[src/rtl/alu_writeback.sv]
// Commit stage for the f8 ALU: updates C/Z/N flags, pulses the register-file write,
// and sequences 8- or 16-bit stores as little-endian byte writes.
module alu_writeback #(
  parameter int AW     = 16,
  parameter int RSEL_W = 3
) (
  input  logic              clk,
  input  logic              reset_n,
  input  logic              in_valid,
  output logic              in_ready,
  input  logic [15:0]       in_result_reg,
  input  logic [15:0]       in_result_mem,
  input  logic              in_z,
  input  logic              in_n,
  input  logic              in_c,
  input  logic [2:0]        in_flag_mask,
  input  logic              in_wide,
  input  logic              in_reg_we,
  input  logic [RSEL_W-1:0] in_reg_sel,
  input  logic              in_mem_we,
  input  logic [AW-1:0]     in_mem_addr,
  input  logic              flag_ld,
  input  logic [2:0]        flag_ld_val,
  output logic              flag_c,
  output logic              flag_z,
  output logic              flag_n,
  output logic              rf_we,
  output logic [RSEL_W-1:0] rf_sel,
  output logic              rf_wide,
  output logic [15:0]       rf_data,
  output logic              mem_req,
  output logic [AW-1:0]     mem_addr,
  output logic [7:0]        mem_wdata,
  input  logic              mem_ack,
  output logic              busy
);

  typedef enum logic [1:0] {IDLE, WB, MEM_LO, MEM_HI} state_e;

  state_e              state_q, state_d;
  logic [15:0]         res_reg_q, res_mem_q;
  logic                wide_q, reg_we_q, mem_we_q;
  logic [RSEL_W-1:0]   sel_q;
  logic [AW-1:0]       addr_q;
  logic [2:0]          flags_q, flags_d;  // {c,z,n}
  logic                accept;

  assign accept = in_valid && in_ready;

  always_comb begin
    state_d = state_q;
    unique case (state_q)
      IDLE:    if (accept) state_d = WB;
      WB:      state_d = mem_we_q ? MEM_LO : IDLE;
      MEM_LO:  if (mem_ack) state_d = wide_q ? MEM_HI : IDLE;
      MEM_HI:  if (mem_ack) state_d = IDLE;
      default: state_d = IDLE;
    endcase
  end

  // flag_ld overrides every bit of a same-edge masked ALU update
  always_comb begin
    flags_d = flags_q;
    if (accept) begin
      if (in_flag_mask[2]) flags_d[2] = in_c;
      if (in_flag_mask[1]) flags_d[1] = in_z;
      if (in_flag_mask[0]) flags_d[0] = in_n;
    end
    if (flag_ld) flags_d = flag_ld_val;
  end

  always_ff @(posedge clk or negedge reset_n) begin
    if (!reset_n) begin
      state_q   <= IDLE;
      flags_q   <= 3'b000;
      res_reg_q <= '0;
      res_mem_q <= '0;
      wide_q    <= 1'b0;
      reg_we_q  <= 1'b0;
      mem_we_q  <= 1'b0;
      sel_q     <= '0;
      addr_q    <= '0;
    end else begin
      state_q <= state_d;
      flags_q <= flags_d;
      if (accept) begin
        res_reg_q <= in_result_reg;
        res_mem_q <= in_result_mem;
        wide_q    <= in_wide;
        reg_we_q  <= in_reg_we;
        mem_we_q  <= in_mem_we;
        sel_q     <= in_reg_sel;
        addr_q    <= in_mem_addr;
      end
    end
  end

  assign in_ready  = (state_q == IDLE);
  assign busy      = (state_q != IDLE);
  assign flag_c    = flags_q[2];
  assign flag_z    = flags_q[1];
  assign flag_n    = flags_q[0];
  assign rf_we     = (state_q == WB) && reg_we_q;
  assign rf_sel    = sel_q;
  assign rf_wide   = wide_q;
  assign rf_data   = res_reg_q;
  assign mem_req   = (state_q == MEM_LO) || (state_q == MEM_HI);
  // high byte goes to addr+1, wrapping modulo 2^AW
  assign mem_addr  = (state_q == MEM_HI) ? addr_q + AW'(1) : addr_q;
  assign mem_wdata = (state_q == MEM_HI) ? res_mem_q[15:8] : res_mem_q[7:0];

endmodule
[config.mk]
export PLATFORM = ihp-sg13g2
export DESIGN_NAME = alu_writeback
export DESIGN_NICKNAME = d
export VERILOG_FILES = /design/src/rtl/alu_writeback.sv
export SDC_FILE = /design/constraint.sdc
export NUM_CORES = 1
export LEC_CHECK = 0
export ABC_CLOCK_PERIOD_IN_PS = 1400
export BUFFER_PORTS_ARGS = -buffer_cell sg13g2_buf_1
export CAP_MARGIN = 10
export CELL_PAD_IN_SITES_DETAIL_PLACEMENT = 0
export CELL_PAD_IN_SITES_GLOBAL_PLACEMENT = 1
export CORE_MARGIN = 18
export CORE_UTILIZATION = 36
export DETAILED_ROUTE_END_ITERATION = 8
export PLACE_DENSITY = 0.87
export RECOVER_POWER = 25
export SLEW_MARGIN = 25
export SYNTH_ARGS = -nofsm -noshare
export SYNTH_HDL_FRONTEND = slang
export SYNTH_SLANG_ARGS = --single-unit
[constraint.sdc]
create_clock -name clk -period 1.4 [get_ports clk]
set_clock_uncertainty 0.2 [all_clocks]
set_input_delay 0.07 -clock clk [delete_from_list [all_inputs] [get_ports clk]]
set_output_delay 0.07 -clock clk [all_outputs]
set_load 0.005 [all_outputs]
======== Word level (Yosys, flattened, before mapping) ========
Cells that the tools add are included.
storage, ports and cells
  register bits ........................... 59
  bits in latches ......................... 0
  memory bits (writable) .................. 0
  ROM bits ................................ 0
  bits of input ports ..................... 68
  output and inout bits ................... 51
  memories ................................ 0
operators by class
  add/sub/neg operators ................... 1
  multipliers ............................. 0
  div/mod/pow operators ................... 0
  magnitude comparators ................... 0
  eq/ne operators ......................... 6
  shift operators ......................... 0
  muxes and demuxes ....................... 13
  bitwise gates (word level) .............. 0
  reductions and logical operators ........ 13
operators with widths
  operator                                                                 count
  16-bit by 1-bit adder with 16-bit output, second input constant          1
  16-bit 2-to-1 mux                                                        1
  2-bit 2-to-1 mux                                                         5
  2-bit nonzero test                                                       5
  8-bit 2-to-1 mux                                                         1
  2-bit case mux with 4 select lines                                       1
  3-bit 2-to-1 mux                                                         2
  2-bit AND reduction                                                      3
  2-bit == test, second input constant                                     2
  2-bit inequality test, second input constant                             2
  1-bit 2-to-1 mux                                                         3
  3-bit AND reduction                                                      1
  2-bit by 1-bit == test with 1-bit output, second input constant          1
  1-bit logical AND                                                        2
  2-bit zero test                                                          1
  2-bit by 1-bit inequality test with 1-bit output, second input constant  1
  1-bit logical OR                                                         1

======== Longest topological paths before layout ========
Gate-level depths: netlist (run 1).
  word-level depth ........................ 4
  gate-level depth with buffers ........... 5
  mapped depth without buffers ............ 4

======== Worst setup path after synthesis (run 1) ========
OpenSTA, ideal clock, no wires.
  kind .................................... reg-to-output
  start ................................... register state_q[1]
  end ..................................... output port mem_addr[15]
  data arrival time ....................... 1.055 ns
  required time ........................... 1.130 ns
  path slack .............................. 0.075 ns
  cell stages (with the launch flop) ...... 5
  path buffers ............................ 0
  path through ............................ dfrbpq_1 -> nand4_1 -> nor4_2 -> nand4_1 -> xnor2_1
between the ends
  cells in the longest elaborated chain, start to end .. 2
RTL lines
  item                    line  source
  from (decl)             40    state_e state_q, state_d;
  from (signal assigned)  84    state_q <= state_d;
  2-bit == test           109   assign mem_addr = (state_q == MEM_HI) ? addr_q + AW'(1) : addr_q;
  16-bit 2-to-1 mux       109
  to (decl)               32    output logic [AW-1:0] mem_addr,
Every way passes these cells.

======== Worst setup path after layout (run 1) ========
  start ................................... register addr_q[1]
  end ..................................... output port mem_addr[13]
between the ends
  cells in the longest elaborated chain, start to end .. 2
RTL lines
  item                                      line  source
  from (decl)                               44    logic [AW-1:0] addr_q;
  from (signal assigned)                    93    addr_q <= in_mem_addr;
  16-bit by 1-bit adder with 16-bit output  109
  16-bit 2-to-1 mux                         109
Every way passes these cells.

==> results.json, run 1 <==
{
  "syn_area_um2": 4760,
  "place_hpwl_um": 7970,
  "insertion_delay_ns": 0.33,
  "cp_data_required_time_ns": 1.13,
  "drt-metal2-wl_um": 6990,
  "fp.dieH_um": 151,
  "violations": "max-fanout violations, negative setup slack",
  "worst_pin_slew_ns": 0.226,
  "dr_wl_metal3_um": 4510,
  "finalCritPeriodShare": 1.14,
  "wirelength_um": 11700,
  "wl_metal4_um": 193,
  "syn_avg_cell_area_um2": 25.3,
  "synth_comb_area_leader": "multiplexers",
  "crit_fanout": 4,
  "post-route-util": 0.583,
  "grt_usage": 0.0718,
  "antenna_found_initial": 0,
  "die_w_um": 151,
  "rsz0062_at_grt": "true",
  "drc_errors": 0,
  "syn_nets": 256,
  "num_io_pins": 119,
  "synth_compound_area_frac": 0.00876,
  "ys_seq_elements": 59,
  "setup_ws_ns": -0.196,
  "place_area_um2": 5820,
  "rows": 30,
  "clkTransAtPathRegs_ns": 0.03,
  "root_buffer": "buf_4",
  "area_growth_pct": 58.9,
  "synth_xor_area_frac": 0.0488,
  "hold_viol_final": 0,
  "crit_path_start_kind": "flip-flop",
  "drv_fanout": 1,
  "cts_buffers": 17,
  "outcome": "complete, but fails checks",
  "fillers": 642,
  "drt-wirelength-per-cell_um": 26.8,
  "syn-instance-count": 188,
  "gp_congestion": 0.535,
  "slew_violations": 0,
  "synthMuxAreaShare": 0.259,
  "drt_iter0_drc": 109,
  "setup_tns_ns": -1.79,
  "nNetsFinal": 502,
  "core-area_um2": 13000,
  "synth-simple-area-share": 0.0584,
  "power_density_nw_per_um2": 954,
  "mostFrequentLayoutCell": "buf_1",
  "timing.final.crit_period_ns": 1.60,
  "setup_viol": 14,
  "grt_pass1_vias": 2486,
  "grt_pass1_wl_um": 17600,
  "cts_tree": "built",
  "drv_cap": 0,
  "grt_overflow_total": 0,
  "tap_cells": 0,
  "drive_gt1_frac": 0.126,
  "fin_area_um2": 7560,
  "yosysSeqAreaShare": 0.608,
  "ys_warn_count": 1,
  "via_count": 2290,
  "die_area_um2": 22800,
  "clock_sinks": 59,
  "hp-class": "in2reg",
  "cp-end-kind": "primary output",
  "viasPerCell": 5.24,
  "fmax_mhz": 627,
  "relSlewSlack": 0.910,
  "ant_nets": 0,
  "grt_max_degree": 17,
  "criticalPathCategory": "reg2out",
  "initial_core_util": 0.367,
  "n_antenna_cell": 0,
  "yosysUniqueCellTypes": 19,
  "h-tree-depth": 4,
  "vdd_drop_max_uv": 22100,
  "io_buffers": 118,
  "p_leak_nw": 408,
  "mostFrequentLayoutCells": "buf_1 (143), dlygate4sd3_1 (69), mux2_1 (68), dfrbpq_1 (51), buf_2 (19)",
  "first_pass_iters": 4,
  "clock_path_buffers": 2,
  "worstPathArrival_ns": 1.33
}
-- registers in the layout (all words and copies together), names as in the netlist --
name / flops
addr_q: 16
res_mem_q: 16
rf_data: 16
flags_q: 3
rf_sel: 3
state_q: 2
mem_we_q: 1
reg_we_q: 1
rf_wide: 1
-- area by class of cell --
| class | instances | area [um^2] | share of cell area |
|---|---|---|---|
| Sequential cell | 59 | 2900 | 0.384 |
| Timing Repair Buffer | 234 | 2400 | 0.317 |
| Multi-Input combinational cell | 118 | 1810 | 0.240 |
| Clock buffer | 17 | 392 | 0.0518 |
| Clock inverter | 5 | 27.2 | 0.00360 |
| Inverter | 4 | 21.8 | 0.00288 |
-- synthesized netlist by cell type --
cell type | count | share of area
nor2_1 | 4 | 0.0061
a21o_1 | 1 | 0.0027
dfrbpq_1 | 59 | 0.61
nand2_1 | 6 | 0.0092
mux2_1 | 68 | 0.26
nand3_1 | 9 | 0.017
o21ai_1 | 2 | 0.0038
nor4_2 | 1 | 0.0046
xor2_1 | 5 | 0.015
buf_2 | 5 | 0.0095
nand2b_1 | 1 | 0.0019
nor3_1 | 1 | 0.0019
buf_1 | 2 | 0.0031
xnor2_1 | 11 | 0.034
and2_1 | 1 | 0.0019
nor2b_1 | 1 | 0.0019
nand4_1 | 6 | 0.014
inv_1 | 4 | 0.0046
a22oi_1 | 1 | 0.0023
-- critical path, cell delays in order, from the launching register on --
cell	delay [ns]
dfrbpq_2	0.18
nand4_1	0.13
buf_2	0.12
nor4_2	0.13
buf_2	0.12
buf_2	0.09
nand2_2	0.06
xnor2_1	0.09
buf_1	0.08
-- cells by family after synthesis --
family / Yosys count
AO/OA/AOI/OAI: 4
XOR/XNOR: 16
buffers and inverters: 11
flip-flops: 59
multiplexers: 68
AND/OR/NAND/NOR: 30
-- worst paths after layout --
check                                end  cells after the start  slack [ns]            from
max                         mem_addr[13]                      8       -0.20       addr_q[1]
min in group asynchronous  res_mem_q[15]                      2        0.21         reset_n
max reg2reg                   rf_data[8]                      6        0.01      state_q[1]
min reg2reg                     reg_we_q                      1        0.11        reg_we_q
max in group asynchronous   res_mem_q[2]                      4        0.31         reset_n
min                           flags_q[0]                      3        0.09  flag_ld_val[0]
-- per-stage QoR --
| stage | hold WS (ns) | power, W | cells | setup WS, ns |
|---|---|---|---|---|
| 3_5_place_dp | 0.0614 | 0.00558 | 331 | 0.0506 |
| 6_report | 0.0907 | 0.00721 | 437 | -0.196 |
| 2_1_floorplan | -0.0487 | 0.00478 | 188 | 0.0753 |
| 5_1_grt | 0.0614 | 0.00761 | 437 | -0.288 |
| 3_3_place_gp | 0.0567 | 0.00553 | 331 | 0.0844 |
| 4_1_cts | 0.0742 | 0.00720 | 434 | -0.145 |
-- per-layer routing --
metal	share of wire	vias to the layer above	track usage
Metal5	0	-	0
Metal1	-	1215	-
Metal2	0.60	1034	0.197
Metal3	0.39	41	0.102
Metal4	0.016	0	0
-- power by group --
part           internal [W]  total [W]  switching [W]
sequential          0.00342    0.00373       0.000311
clock              0.000870    0.00135       0.000479
combinational       0.00130    0.00213       0.000834
total               0.00558    0.00721        0.00162
-- what timing repair did --
| action | 4_1_cts | 5_1_grt |
|---|---|---|
| hold endpoints to repair | 63 | 0 |
| hold buffers | 69 | 0 |
| endpoints found under the setup margin | 19 | 23 |
| gates cloned | 0 | 0 |
| setup buffers | 12 | 4 |
| pin swaps | 14 | 5 |
| resized for setup | 20 | 13 |
(Power assumes the default switching activity.)
==> inputs of run 2 (changes only) <==
SKIP_CTS_REPAIR_TIMING = 1   (was not set)
==> results.json, run 2 (synthesis results as in run 1) <==
{
  "cp_data_required_time_ns": 1.13,
  "clkTransAtPathRegs_ns": 0.03,
  "p_sw_frac": 0.226,
  "tap_cells": 0,
  "relSlewSlack": 0.912,
  "cp_cell_sequence": "nand4_1 > nor4_2 > buf_2 > buf_1 > nand2_2 > xnor2_1 > buf_1",
  "p_int_w": 0.00558,
  "violations": "max-fanout violations, negative setup slack",
  "h-tree-depth": 4,
  "num_io_pins": 119,
  "die_area_um2": 22800,
  "rows": 30,
  "reg2regPathDepth": 6,
  "combPwrFrac": 0.294,
  "slew_violations": 0,
  "criticalPathCategory": "reg2out",
  "n_antenna_cell": 0,
  "gp_congestion": 0.535,
  "cts_buffers": 17,
  "crit_fanout": 4,
  "root_buffer": "buf_4",
  "timing.critical_path.from": "addr_q[11]",
  "insertion_delay_ns": 0.33,
  "seqPwrFrac": 0.519,
  "drv_fanout": 1,
  "wirelength_um": 11600,
  "place_hpwl_um": 7970,
  "worst_pin_slew_ns": 0.221,
  "finalNonFillerCells": 437,
  "mostFrequentLayoutCells": "buf_1 (147), mux2_1 (68), dlygate4sd3_1 (68), dfrbpq_1 (54), buf_8 (18)",
  "initial_core_util": 0.367,
  "cp-end-kind": "primary output",
  "nNetsFinal": 502,
  "grt_pass1_vias": 2112,
  "drt-wirelength-per-cell_um": 26.6,
  "antenna_found_initial": 0,
  "area_growth_pct": 58.4,
  "wl_metal4_um": 224,
  "p_switching_w": 0.00163,
  "grt_usage": 0.0606,
  "p_leak_nw": 408,
  "outcome": "complete, but fails checks",
  "finalCritPeriodShare": 1.14,
  "setup_viol": 9,
  "drv_cap": 0,
  "dr_wl_metal3_um": 4560,
  "first_pass_iters": 4,
  "via_count": 2349,
  "io_buffers": 118,
  "power_density_nw_per_um2": 957,
  "total_power_w": 0.00721,
  "setup_ws_ns": -0.191,
  "pwr-share-clk": 0.187,
  "dp.cells": 331,
  "drive_gt1_frac": 0.110,
  "hold_viol_final": 0,
  "crit_top_cell": "buf_1",
  "drt-metal2-wl_um": 6820,
  "core-area_um2": 13000,
  "grt_overflow_total": 0,
  "fp.dieH_um": 151,
  "drc_errors": 0,
  "die_w_um": 151,
  "clock_path_buffers": 2,
  "ant_nets": 0,
  "cpPeakStageDelay_ns": 0.22,
  "grt_pass1_wl_um": 14600,
  "r2r-end": "rf_data[0]",
  "critPathCapture": "mem_addr[13]",
  "slowest_stage": "dfrbpq_1",
  "drt_iter0_drc": 109,
  "vdd_drop_max_uv": 13500,
  "viasPerCell": 5.38,
  "cts_tree": "built",
  "crit_path_start_kind": "flip-flop",
  "worstPathArrival_ns": 1.32,
  "mostFrequentLayoutCell": "buf_1",
  "rsz0062_at_grt": "true",
  "timing.final.crit_period_ns": 1.59,
  "r2r_slack_ns": 0.09,
  "fmax_mhz": 628,
  "clock_sinks": 59,
  "crit-reg2reg-launch": "state_q[1]",
  "hp-class": "in2reg",
  "grt_max_degree": 17
}
run 2: cell types whose count changed in the layout (fill, tap and decap cells not counted):
| cell | change |
|---|---|
| nand2_2 | +1 |
| nor2_1 | +2 |
| dfrbpq_2 | -3 |
| buf_2 | -3 |
| dfrbpq_1 | +3 |
| nand2_1 | -1 |
| nor2_2 | -2 |
| buf_1 | +4 |
| dlygate4sd3_1 | -1 |
run 2: routing by layer:
| metal | global-route usage | up-vias | part of all wire |
|---|---|---|---|
| Metal1 | - | 1212 | - |
| Metal2 | 0.157 | 1091 | 0.59 |
| Metal3 | 0.0925 | 44 | 0.39 |
| Metal4 | 0 | 2 | 0.019 |
| Metal5 | 0 | - | 0.000086 |
run 2: per-stage QoR:
step | util | instance area, um^2 | hold slack (ns) | setup slack [ns] | TNS [ns]
after global placement | 0.449 | 5820 | 0.0567 | 0.0844 | 0
after detailed placement | 0.449 | 5820 | 0.0614 | 0.0506 | 0
after global routing | 0.582 | 7540 | 0.0658 | -0.305 | -2.33
final | 0.582 | 7540 | 0.0900 | -0.191 | -1.18
after CTS | 0.482 | 6240 | -0.290 | -0.310 | -2.99
after floorplan | - | 4760 | -0.0487 | 0.0753 | 0
run 2: critical path, delay by kind of cell, from the launching register on:
family | cells | cell delay (ns)
xor+xnor | 1 | 0.09
flops | 1 | 0.22
buf+inv | 3 | 0.30
simple gates | 3 | 0.37
run 2: how the worst min path moves through the flow:
| stage | start | to | depth (start not counted) |
|---|---|---|---|
| 6_report | flag_ld_val[1] | flags_q[1] | 3 |
| 5_1_grt | in_reg_sel[2] | rf_sel[2] | 3 |
| 4_1_cts | in_result_reg[6] | rf_data[6] | 2 |
| 3_5_place_dp | in_mem_we | mem_we_q | 2 |
| 3_3_place_gp | mem_ack | state_q[0] | 2 |
| 2_1_floorplan | mem_ack | state_q[0] | 1 |
run 2: power groups by stage:
stage / clock, W / combinational (W) / sequential (W)
floorplan: 0 / 0.00107 / 0.00371
global placement: 0 / 0.00180 / 0.00374
detailed placement: 0 / 0.00183 / 0.00375
CTS: 0.00138 / 0.00184 / 0.00373
global route: 0.00146 / 0.00232 / 0.00382
finish: 0.00135 / 0.00212 / 0.00374
run 2: final cells by class:
class	count	area (um^2)
Sequential cell	59	2900
Inverter	4	21.8
Timing Repair Buffer	234	2380
Fill cell	648	5420
Clock buffer	17	392
Multi-Input combinational cell	118	1810
Clock inverter	5	27.2
==> inputs of run 3 (changes only) <==
ABC_CLOCK_PERIOD_IN_PS = 1850   (was 1400)
CORE_UTILIZATION = 40   (was 36)
PLACE_DENSITY = 0.85   (was 0.87)
clock period = 1.85 ns   (was 1.4 ns; I/O delays follow)
==> results.json, run 3 (synthesis results as in run 1) <==
{
  "cpPeakStageDelay_ns": 0.24,
  "first_pass_iters": 4,
  "power_density_nw_per_um2": 735,
  "drt-metal2-wl_um": 6260,
  "num_io_pins": 119,
  "die_area_um2": 21000,
  "worstPathArrival_ns": 1.44,
  "crit_fanout": 7,
  "place_hpwl_um": 7670,
  "p_int_w": 0.00411,
  "seqPwrFrac": 0.544,
  "outcome": "complete, but fails checks",
  "cp-end-kind": "primary output",
  "ant_nets": 0,
  "cts_buffers": 17,
  "slew_violations": 0,
  "hp-class": "in2reg",
  "wirelength_um": 10800,
  "slowest_stage": "dfrbpq_1",
  "drv_cap": 0,
  "total_power_w": 0.00528,
  "mostFrequentLayoutCells": "buf_1 (134), mux2_1 (68), dlygate4sd3_1 (63), dfrbpq_1 (59), buf_8 (16)",
  "drive_gt1_frac": 0.0616,
  "path_delay_family": "simple AND/OR/NAND/NOR gates",
  "gp_congestion": 0.546,
  "die_w_um": 145,
  "cp_num_buf_inv": 2,
  "mostFrequentLayoutCell": "buf_1",
  "relSlewSlack": 0.882,
  "nNetsFinal": 471,
  "wl_metal4_um": 85,
  "grt_pass1_wl_um": 14700,
  "clock_sinks": 59,
  "vdd_drop_max_uv": 5460,
  "drt_iter0_drc": 112,
  "ff_latch_area_um2": 2890,
  "drt-wirelength-per-cell_um": 26.6,
  "drv_fanout": 1,
  "criticalPathCategory": "reg2out",
  "finalCritPeriodShare": 0.936,
  "p_switching_w": 0.00117,
  "grt_overflow_total": 0,
  "via_count": 2101,
  "setup_viol": 0,
  "n_antenna_cell": 0,
  "dr_wl_metal3_um": 4450,
  "area_growth_pct": 51.0,
  "crit_top_cell": "nand4_1",
  "multi_input_area_um2": 1790,
  "setup_tns_ns": 0,
  "grt_pass1_vias": 2070,
  "violations": "negative hold slack, max-fanout violations",
  "core-area_um2": 11500,
  "clkTransAtPathRegs_ns": 0.03,
  "worst_pin_slew_ns": 0.296,
  "cts_tree": "built",
  "cp_data_required_time_ns": 1.56,
  "cp_cell_sequence": "nand4_1 > buf_4 > nor4_2 > nand4_1 > xnor2_1 > buf_1",
  "whs_ns": -0.00443,
  "tap_cells": 0,
  "root_buffer": "buf_4",
  "clock_path_buffers": 2,
  "io_buffers": 118,
  "drc_errors": 0,
  "post-route-util": 0.625,
  "initial_core_util": 0.414,
  "h-tree-depth": 4,
  "pwr-share-clk": 0.192,
  "grt_usage": 0.0643,
  "p_sw_frac": 0.221,
  "viasPerCell": 5.17,
  "r2r_slack_ns": 0.31,
  "p_leak_nw": 334,
  "combPwrFrac": 0.264,
  "grt_max_degree": 17,
  "fp.dieH_um": 145,
  "insertion_delay_ns": 0.32,
  "setup_ws_ns": 0.119,
  "antenna_found_initial": 0,
  "timing.final.crit_period_ns": 1.73,
  "crit_path_start_kind": "flip-flop",
  "dp_slack_ns": 0.380,
  "rows": 28,
  "fillers": 532,
  "hold_viol_final": 2,
  "fmax_mhz": 578,
  "rsz0062_at_grt": "false"
}
==> run 3: through the flow <==
| step | hold WS [ns] | std cells | area (um^2) |
|---|---|---|---|
| 6_report | -0.00443 | 406 | 7180 |
| 3_5_place_dp | 0.0841 | 320 | 5720 |
| 5_1_grt | 0.00774 | 406 | 7180 |
| 4_1_cts | -0.264 | 342 | 6140 |
| 3_3_place_gp | 0.0810 | 320 | 5720 |
| 2_1_floorplan | -0.0262 | 188 | 4760 |
==> run 3: worst min-delay path, delay by kind of cell <==
family        cells  cell delay [ns]
buf+inv           1             0.09
mux               1             0.16
simple gates      1             0.14
==> run 3: power groups by stage <==
stage	clock network, W	registers (W)	logic (W)
floorplan	0	0.00281	0.000809
detailed placement	0	0.00288	0.00130
global placement	0	0.00287	0.00127
CTS	0.00103	0.00287	0.00130
global route	0.00110	0.00293	0.00154
finish	0.00101	0.00287	0.00139
==> run 3: metal layers <==
layer   track usage  vias to the layer above  share of wire
Metal5            0                        -              0
Metal4            0                        0         0.0079
Metal3        0.106                       18           0.41
Metal2        0.158                      937           0.58
Metal1            -                     1146              -
==> run 3: layout make-up <==
| class | count | share of cell area |
|---|---|---|
| Clock buffer | 17 | 0.0546 |
| Clock inverter | 5 | 0.00379 |
| Inverter | 4 | 0.00303 |
| Multi-Input combinational cell | 118 | 0.249 |
| Sequential cell | 59 | 0.402 |
| Timing Repair Buffer | 203 | 0.287 |
==> run 3: path summary, 6_finish.rpt <==
check	startpoint	to	cells past startpoint
worst min register to register	rf_data[9]	rf_data[9]	1
worst min-delay path	in_valid	addr_q[0]	3
worst max register to register	state_q[0]	flags_q[0]	5
worst max-delay path	state_q[0]	mem_addr[15]	6
min in group asynchronous	reset_n	rf_sel[1]	2
max in group asynchronous	reset_n	addr_q[3]	4
